===== config.mk =====
export PLATFORM = asap7
export DESIGN_NAME = model_sweep_ctrl
export DESIGN_NICKNAME = d
export VERILOG_FILES = /design/src/rtl/model_sweep_ctrl.sv
export SDC_FILE = /design/constraint.sdc
export NUM_CORES = 1
export LEC_CHECK = 0
export BUFFER_PORTS_ARGS = -buffer_cell BUFx2_ASAP7_75t_R
export CAP_MARGIN = 20
export CORE_UTILIZATION = 62
export CORNER = TC
export CTS_BUF_LIST = BUFx4_ASAP7_75t_R BUFx8_ASAP7_75t_R BUFx16f_ASAP7_75t_R
export DETAILED_ROUTE_END_ITERATION = 12
export GPL_TIMING_DRIVEN = 0
export HOLD_SLACK_MARGIN = 3.0
export PLACE_DENSITY = 0.88
export SLEW_MARGIN = 40
export SYNTH_ARGS = -nofsm -noshare
export SYNTH_HDL_FRONTEND = slang
export SYNTH_SLANG_ARGS = --single-unit

===== constraint.sdc =====
# times in ps, capacitances in fF
create_clock -name clk -period 730 [get_ports clk]
set_clock_uncertainty 15 [all_clocks]
set_input_delay 73 -clock clk [delete_from_list [all_inputs] [get_ports clk]]
set_output_delay 73 -clock clk [all_outputs]
set_load 1 [all_outputs]

===== src/rtl/model_sweep_ctrl.sv =====
// Sweeps an msdsl model through configurations: reset, settle, sample, hand off.
// Tracks the signed min/max of the samples taken in the current sweep.
module model_sweep_ctrl #(
  parameter int G_WIDTH    = 25,
  parameter int CFG_W      = 4,
  parameter int SETTLE_W   = 16,
  parameter int RST_CYCLES = 4
) (
  input  logic                       clk,
  input  logic                       rst,
  input  logic                       start,
  input  logic                       abort,
  input  logic [CFG_W-1:0]           cfg_count,
  input  logic [SETTLE_W-1:0]        settle_cycles,
  input  logic signed [G_WIDTH-1:0]  g_in,
  output logic                       model_rst,
  output logic [CFG_W-1:0]           cfg_idx,
  output logic                       busy,
  output logic                       done,
  output logic                       sample_valid,
  input  logic                       sample_ready,
  output logic signed [G_WIDTH-1:0]  sample_data,
  output logic [CFG_W-1:0]           sample_idx,
  output logic signed [G_WIDTH-1:0]  g_min,
  output logic signed [G_WIDTH-1:0]  g_max
);

  typedef enum logic [2:0] {
    S_IDLE,
    S_RESET,
    S_SETTLE,
    S_WAIT,
    S_DONE
  } state_t;

  localparam logic [SETTLE_W-1:0] RST_LAST =
    SETTLE_W'(RST_CYCLES - 1);

  state_t              state;
  state_t              state_n;
  logic [CFG_W-1:0]    n_lat;
  logic [SETTLE_W-1:0] s_lat;
  logic [SETTLE_W-1:0] cnt;
  logic                seen;
  logic                rst_end;
  logic                set_end;
  logic                hs;
  logic                last;

  assign rst_end = (cnt == RST_LAST);
  assign set_end = (cnt == s_lat);
  assign hs      = sample_valid && sample_ready;
  assign last    = (cfg_idx == n_lat - CFG_W'(1));

  always_comb begin
    state_n   = state;
    model_rst = 1'b1;
    busy      = 1'b0;
    done      = 1'b0;
    unique case (state)
      S_IDLE: begin
        if (start)
          state_n = (cfg_count == '0) ? S_DONE : S_RESET;
      end
      S_RESET: begin
        busy = 1'b1;
        if (abort)        state_n = S_IDLE;
        else if (rst_end) state_n = S_SETTLE;
      end
      S_SETTLE: begin
        busy      = 1'b1;
        model_rst = 1'b0;
        if (abort)        state_n = S_IDLE;
        else if (set_end) state_n = S_WAIT;
      end
      S_WAIT: begin
        busy      = 1'b1;
        model_rst = 1'b0;
        if (abort)   state_n = S_IDLE;
        else if (hs) state_n = last ? S_DONE : S_RESET;
      end
      S_DONE: begin
        done    = 1'b1;
        state_n = S_IDLE;
      end
      default: state_n = S_IDLE;
    endcase
  end

  always_ff @(posedge clk or negedge rst) begin
    if (!rst) begin
      state        <= S_IDLE;
      cnt          <= '0;
      n_lat        <= '0;
      s_lat        <= '0;
      seen         <= 1'b0;
      cfg_idx      <= '0;
      sample_valid <= 1'b0;
      sample_data  <= '0;
      sample_idx   <= '0;
      g_min        <= '0;
      g_max        <= '0;
    end else begin
      state <= state_n;
      if (state_n != state)
        cnt <= '0;
      else if (state == S_RESET || state == S_SETTLE)
        cnt <= cnt + SETTLE_W'(1);
      if (state == S_IDLE && start) begin
        n_lat   <= cfg_count;
        s_lat   <= settle_cycles;
        seen    <= 1'b0;
        cfg_idx <= '0;
      end
      if (state == S_SETTLE && !abort && set_end) begin
        sample_data  <= g_in;
        sample_idx   <= cfg_idx;
        sample_valid <= 1'b1;
      end
      if (state == S_WAIT) begin
        if (abort) begin
          sample_valid <= 1'b0;
        end else if (hs) begin
          sample_valid <= 1'b0;
          seen         <= 1'b1;
          // First sample of a sweep seeds both extremes
          if (!seen || sample_data < g_min) g_min <= sample_data;
          if (!seen || sample_data > g_max) g_max <= sample_data;
          if (!last) cfg_idx <= cfg_idx + CFG_W'(1);
        end
      end
    end
  end

endmodule


======== Yosys cells after proc, flatten, opt, wreduce, memory -nomap -nowiden ========
Index checks and enable logic that the tools add are counted.
word-level totals
  register bits after elaboration ......... 124
  output and inout port bits .............. 87
  input port bits ......................... 50
operators by class
  reduce and logical (&&, ||, !) cells .... 16
  $lt $le $gt $ge ......................... 2
  bitwise operators ....................... 1
  muxes and demuxes ....................... 28
  eq/ne operators ......................... 8
  add/sub/neg operators ................... 3
operators with widths
  cell                     count
  $mux W16                 2
  $mux W3                  9
  $gt A25 B25 Y1           1
  $lt A25 B25 Y1           1
  $mux W4                  5
  $add A16 B1 Y16 const B  1
  $eq A16 B16 Y1           1
  $eq A16 B2 Y1 const B    1
  $pmux W3 S4              1
  $mux W1                  11
  $reduce_and A4 Y1        2
  $eq A3 B2 Y1 const B     2
  $add A4 B1 Y4 const B    1
  $eq A4 B4 Y1             1
  $logic_and A1 B1 Y1      4
  $logic_not A4 Y1         1
  $sub A4 B1 Y4 const B    1
  $eq A3 B1 Y1 const B     1
  $eq A3 B3 Y1 const B     1
  $logic_not A3 Y1         1
  $logic_or A1 B1 Y1       3
  $ne A3 B3 Y1             1
  $reduce_or A3 Y1         1
  $logic_not A1 Y1         2
  other kinds (3)          3

======== Logic depth before layout (Yosys ltp) ========
Gate-level depths: netlist (run 1).
  depth after elaboration ................. 8
  gate-level depth with buffers ........... 12
  mapped depth without buffers ............ 10

======== Worst setup path before layout (run 1) ========
OpenSTA, ideal clock, no wires.
  kind .................................... reg-to-reg
  from .................................... register state[1]
  to ...................................... register cnt[14]
  path slack .............................. 289.5 ps
  arrival ................................. 407.0 ps
  buffers on the path ..................... 0
  library setup time ...................... 18.5 ps
  cell stages (with the launch flop) ...... 10
  clock period less this slack ............ 440.5 ps
  cell sequence ........................... DFFASRHQNx1 -> XOR2x1 -> NAND2x1 -> OR2x2 -> OR4x1 -> OR3x1 -> OR3x1 -> OR5x1 -> XOR2x2 -> AND2x4
on the way
  word-level cells in the longest chain between the ends .. 5
RTL lines
  what                                                   line        RTL
  from (decl)                                            39          state_t state;
  from (signal assigned)                                 104         state <= state_n;
  $mux W3 (on tied branches)                             80, 68, 74
  $mux W3 (on tied branches)                             79, 67, 73
  $pmux W3 S4                                            60          unique case (state)
  $ne A3 B3 Y1                                           105         if (state_n != state)
  $mux W16 / $reduce_bool A2 Y1 (equally long branches)  n/a
  to (signal assigned)                                   108         cnt <= cnt + SETTLE_W'(1);
  to (decl)                                              43          logic [SETTLE_W-1:0] cnt;
Parallel ways exist; a longest one is shown, timed or not.
A chain may end at the register's enable or synchronous reset.

======== Worst setup path after layout (run 1) ========
Ends and elaborated chain as after synthesis.

==> metrics.txt, run 1 <==
outcome finished, final reports clean; area of the multi-input gates 49.6 um^2; Setup TNS Final 0 ps; HP Class in -> reg; sequential-to-total area share from yosys stat 44.9%; CTS clk-pin slew, worst paths 14 ps; Slowest cell on crit path DFFASRHQNx1; Tmin final 480 ps; CP cell instances XOR2x1 > NAND2x1 > OR2x2 > OR4x1 > OR3x1 > OR3x1 > OR5x1 > XOR2x2 > AND2x4; buffers plus inverters on the worst setup path 0; total CTS buffers 17; CTS root buf BUFx4; drc violations 0; # setup viols final 0; r2r worst-path depth 9; PD cells 5790 nW/um^2; Crit Path Class reg -> reg; final non-filler cell total 1219; Critical Path Max Stage Delay 84 ps; YS warnings 1; syn avg cell area 0.142 um^2; input/output buffers 136; DR pass1 iterations 4; CTS Buffer Depth 2; initial DRC count 238; GR Overflow Total 0; Slew HR 61.4%; critical path peak fanout 6; die height 15.0 um; Flop pwr share 31.2%; total global-route track usage 13.5%; CTS-repair resized insts 0; Util after Layout 83.5%; Synth top area share 44.9%; CTS tree done; top-count cell post-synth DFFASRHQNx1; htree depth 4; FF/Latch Area 47.0 um^2; CTS Hold Buffers Added 93; P_sw 250 uW; CP startpoint kind flop; Crit path max-delay family simple AND/OR/NAND/NOR gates; Slew Viols, Final 0; VDD IR max 2.16 mV; Netlist cell types 35; Hold Fails Final Rpt 0; Max Clk Rate 2080 MHz; Max-cap violations 0; routed len/inst 2.03 um; final wirelength 2470 um; Synth Cell Area 105 um^2; core box area 164 um^2; io pins 137; maximum number of pins on one net before global-route repair 54; Final Worst Setup Slack 250 ps; vias per cell 6.87; Detail Placement HPWL 1690 um; gp weighted congestion 0.561; Final period util 65.7%; Clock Sinks 124; CP endpoint kind flop; total power 795 uW; Starting Density 63.7%; Slew @ Worst Pin 124 ps; Post-synth top cells DFFASRHQNx1 (124), INVx1 (100), OA21x2 (87); post-synthesis register bit count 124; Die X 15.0 um; first-pass GRT wire length 3900 um; row count 47; Synth area leader DFFASRHQNx1; Setup WS pre-CTS 265 ps; Top FF cell, synth DFFASRHQNx1; antenna viol nets, final 0; Net Sw Frac 31.5%; top post-synthesis cells by area DFFASRHQNx1 (45%), OA21x2 (8.5%), NAND2x1 (6.7%); Worst Path Arrival 551 ps; CP required 801 ps; Synth async-reset ratio 100%; Syn-to-layout area delta 31.2%; RSZ-0062 raised after global routing false; crit-path most repeated cell OR3x1; vias in the first global route 7917; P_int 545 uW; worst hold path stage count 4; fraction of final layout cells sized beyond drive strength 1 46.0%; Mapped Cells 738; n_diodes 0; WP depth 9; die area 225 um^2; worst skew pair latency 107 ps; Setup Fix Bufs, Post-CTS 0; nets@finish 1162; P_leak 114 nW; Cells after DPL 1093; Fill cells 674; detailed-route via count 8379; Clk pwr share 35.1%; Logic pwr share 33.7%
tightest hold or removal path, stage by stage:
cell and delay (ps):
BUFx2 15, BUFx2 17, BUFx2 17, AO21x1 20
through the flow:
step | instance area (um^2) | hold WS (ps)
after global placement | 123 | 52.9
after detailed placement | 124 | 52.7
after global routing | 137 | 3.67
after CTS | 137 | 3.50
final | 137 | 5.31
after floorplan | 110 | 36.8
cells by family after synthesis:
| family | Yosys count | share of synthesized area (%) |
|---|---|---|
| and+or+nand+nor | 225 | 19.4 |
| xor gates and xnor gates | 59 | 9.05 |
| AOI/OAI and AO/OA | 165 | 17.0 |
| adders and majority gates | 15 | 1.88 |
| DFF | 124 | 44.9 |
| buffers and inverters | 149 | 7.67 |
| other | 1 | 0.0418 |
state kept, by name, indices dropped and copies added (netlist names):
register	flops
state	3
g_min	25
seen	1
s_lat	16
sample_valid	1
n_lat	4
sample_idx	4
cfg_idx	4
sample_data	25
g_max	25
cnt	16
metal layers:
metal  track usage (%)  share of wire (%)  wire length, um  vias to the layer above
M3                28.9                 52             1290                      719
M4                3.67                 12              296                      105
M2                28.5                 32              783                     4504
M7                   0                  0                0                        -
M6                   0                  0                0                        0
M1                   -                  -                -                     3051
M5                4.85                4.2              105                        0
path summary, 6_finish.rpt:
check | end | slack (ps) | start
worst max-delay path | cnt[14] | 250 | state[1]
max in group asynchronous | g_max[15] | 533 | rst
min in group asynchronous | cfg_idx[2] | 11 | rst
worst max register to register | cnt[14] | 250 | state[1]
worst min register to register | sample_idx[2] | 56 | sample_idx[2]
worst min-delay path | s_lat[11] | 5 | settle_cycles[11]
cells in the final DEF (no fill, tap or decap), types with 2 or more instances in the layout:
cell type and count:
AND3x1 24, MAJx2 15, OR4x1 9, BUFx6f 2, OAI21x1 7, OR2x2 5
AND2x2 23, AND5x1 4, AO32x1 2, BUFx24 2, AO22x1 7, INVx1 100
OR3x1 37, AO221x1 4, BUFx8 4, BUFx4 2, AO21x1 33, INVx2 5
AOI22x1 7, BUFx16f 16, TIEHIx1 124, OA31x2 2, BUFx2 274, OA211x2 12
XOR2x2 26, OA21x2 87, AOI21x1 2, XNOR2x2 32, NAND2x1 80, OR5x1 6
INVx4 4, BUFx3 2, NOR2x1 25, AND4x1 10, DFFASRHQNx1 124
power by group through the flow:
stage,combinational (mW),clock [mW],sequential (mW)
finish,0.268,0.279,0.248
global placement,0.250,0,0.250
detailed placement,0.255,0,0.251
floorplan,0.197,0,0.246
global route,0.278,0.287,0.251
CTS,0.265,0.279,0.248
cell type report:
class,count,share of cell area [%]
multi-input combinational,464,36.1
clock inverter,10,0.563
timing repair buffer,232,12.9
buffer,48,2.62
sequential,124,34.2
clock buffer,22,4.39
tap,94,2.00
tie,124,3.95
inverter,101,3.23
(Power assumes the default switching activity.)
==> run 2: changes to the inputs <==
--- a/config.mk
+++ b/config.mk
@@ -7,13 +7,13 @@
 export LEC_CHECK = 0
 export BUFFER_PORTS_ARGS = -buffer_cell BUFx2_ASAP7_75t_R
 export CAP_MARGIN = 20
-export CORE_UTILIZATION = 62
+export CORE_UTILIZATION = 58
 export CORNER = TC
 export CTS_BUF_LIST = BUFx4_ASAP7_75t_R BUFx8_ASAP7_75t_R BUFx16f_ASAP7_75t_R
 export DETAILED_ROUTE_END_ITERATION = 12
 export GPL_TIMING_DRIVEN = 0
 export HOLD_SLACK_MARGIN = 3.0
-export PLACE_DENSITY = 0.88
+export PLACE_DENSITY = 0.83
 export SLEW_MARGIN = 40
 export SYNTH_ARGS = -nofsm -noshare
 export SYNTH_HDL_FRONTEND = slang
==> constraint.sdc (replaced) <==
# times in ps, capacitances in fF
create_clock -name clk -period 490 [get_ports clk]
set_clock_uncertainty 15 [all_clocks]
set_input_delay 49 -clock clk [delete_from_list [all_inputs] [get_ports clk]]
set_output_delay 49 -clock clk [all_outputs]
set_load 1 [all_outputs]
==> metrics.txt, run 2 (synthesis gave the netlist of run 1 again) <==
outcome finished, final reports clean; critical path peak fanout 6; routed len/inst 2.00 um; Syn-to-layout area delta 37.7%; io pins 137; Cells after DPL 1097; input/output buffers 136; Final Cell Area 144 um^2; most frequent cells in the layout BUFx2 (369), DFFASRHQNx1 (124), TIEHIx1 (124); Worst Path Arrival 548 ps; RSZ-0062 raised after global routing false; die height 15.4 um; vias in the first global route 8277; DR pass1 iterations 4; worst skew pair latency 107 ps; total CTS buffers 17; Regs by FF count g_max x25, g_min x25, sample_data x25; DR WL M4 321 um; CTS root buf BUFx4; Final period util 97.5%; Starting Density 59.1%; fraction of final layout cells sized beyond drive strength 1 50.2%; Clock Sinks 124; GR Overflow Total 0; drc violations 0; Detail Placement HPWL 1670 um; Setup Fix Bufs, Post-CTS 0; CP startpoint kind flop; vias per cell 6.85; most common cell after layout, fill and taps aside BUFx2; nets@finish 1257; CP required 560 ps; CTS Buffer Depth 2; CTS clk-pin slew, worst paths 14 ps; VDD IR max 3.26 mV; Slew Viols, Final 0; row count 49; Max Clk Rate 2090 MHz; Slew @ Worst Pin 134 ps; total global-route track usage 13.5%; CTS Hold Buffers Added 185; WL M3 1390 um; htree depth 4; Hold Fails Final Rpt 0; HP Class in -> async; CTS tree done; # setup viols final 0; n_diodes 0; CTS-repair resized insts 0; first-pass GRT wire length 4160 um; final wirelength 2640 um; antenna viol nets, final 0; PD cells 8350 nW/um^2; die area 238 um^2; final non-filler cell total 1318; gp weighted congestion 0.574; initial DRC count 272; Setup WS pre-CTS 28.8 ps; detailed-route via count 9032; Slew HR 58.0%; maximum number of pins on one net before global-route repair 51; M2 WL 838 um; P_leak 120 nW; Crit Path Class reg -> reg; core box area 177 um^2; CP endpoint kind flop; Tmin final 478 ps; Max-cap violations 0; Die X 15.4 um; DP Area 124 um^2; Final Worst Setup Slack 12.4 ps; worst hold margin 4.65 ps; Setup TNS Final 0 ps
-- run 2: cell types whose count changed in the layout (fill, tap and decap cells not counted) --
| cell | change |
|---|---|
| BUFx4 | +5 |
| INVx6 | -1 |
| BUFx2 | +95 |
| INVx4 | -4 |
| INVx3 | +3 |
| BUFx8 | -3 |
-- run 2: final cells by class --
type | count | area (um^2)
multi-input combinational | 464 | 49.6
sequential | 124 | 47.0
fill | 778 | 33.1
timing repair buffer | 327 | 24.6
clock buffer | 24 | 6.02
tie | 124 | 5.42
inverter | 101 | 4.43
buffer | 48 | 3.60
tap | 98 | 2.86
clock inverter | 8 | 0.525
-- run 2: routing by layer --
metal  share of wire (%)  global-route usage [%]  vias to the layer above
M2                    32                    29.4                     4863
M6                     0                       0                        0
M5                   3.4                    3.90                        2
M3                    53                    28.9                      809
M4                    12                    3.52                      116
M1                     -                       -                     3242
M7                     0                       0                        -
-- run 2: path summary, 6_finish.rpt --
check	start	to	slack, ps	cells after the start
min in group clk	g_in[24]	sample_data[24]	7	5
worst max-delay path	state[1]	cnt[14]	12	9
worst min register to register	sample_idx[3]	sample_idx[3]	56	2
worst max register to register	state[1]	cnt[14]	12	9
worst min-delay path	rst	sample_idx[3]	5	5
max in group asynchronous	rst	g_max[16]	283	7
-- run 2: through the flow --
step	total power, mW	utilization [%]
detailed placement	0.752	69.9
global route	1.24	81.3
CTS	1.19	81.2
floorplan	0.660	-
finish	1.20	81.3
global placement	0.746	69.3
-- run 2: critical path, stage by stage (launching register included) --
cell and delay, ps:
DFFASRHQNx1 82, XOR2x1 32, NAND2x1 15, OR2x2 32
OR4x1 55, OR3x1 45, OR3x1 48, OR5x1 68
XOR2x2 44, AND2x4 19
-- run 2: where the power goes --
| part | switching [mW] | internal, mW | leakage (nW) |
|---|---|---|---|
| Clock | 0.140 | 0.264 | 9.77 |
| Sequential | 0.0570 | 0.314 | 19.8 |
| Combinational | 0.180 | 0.249 | 90.7 |
| Total | 0.377 | 0.827 | 120 |
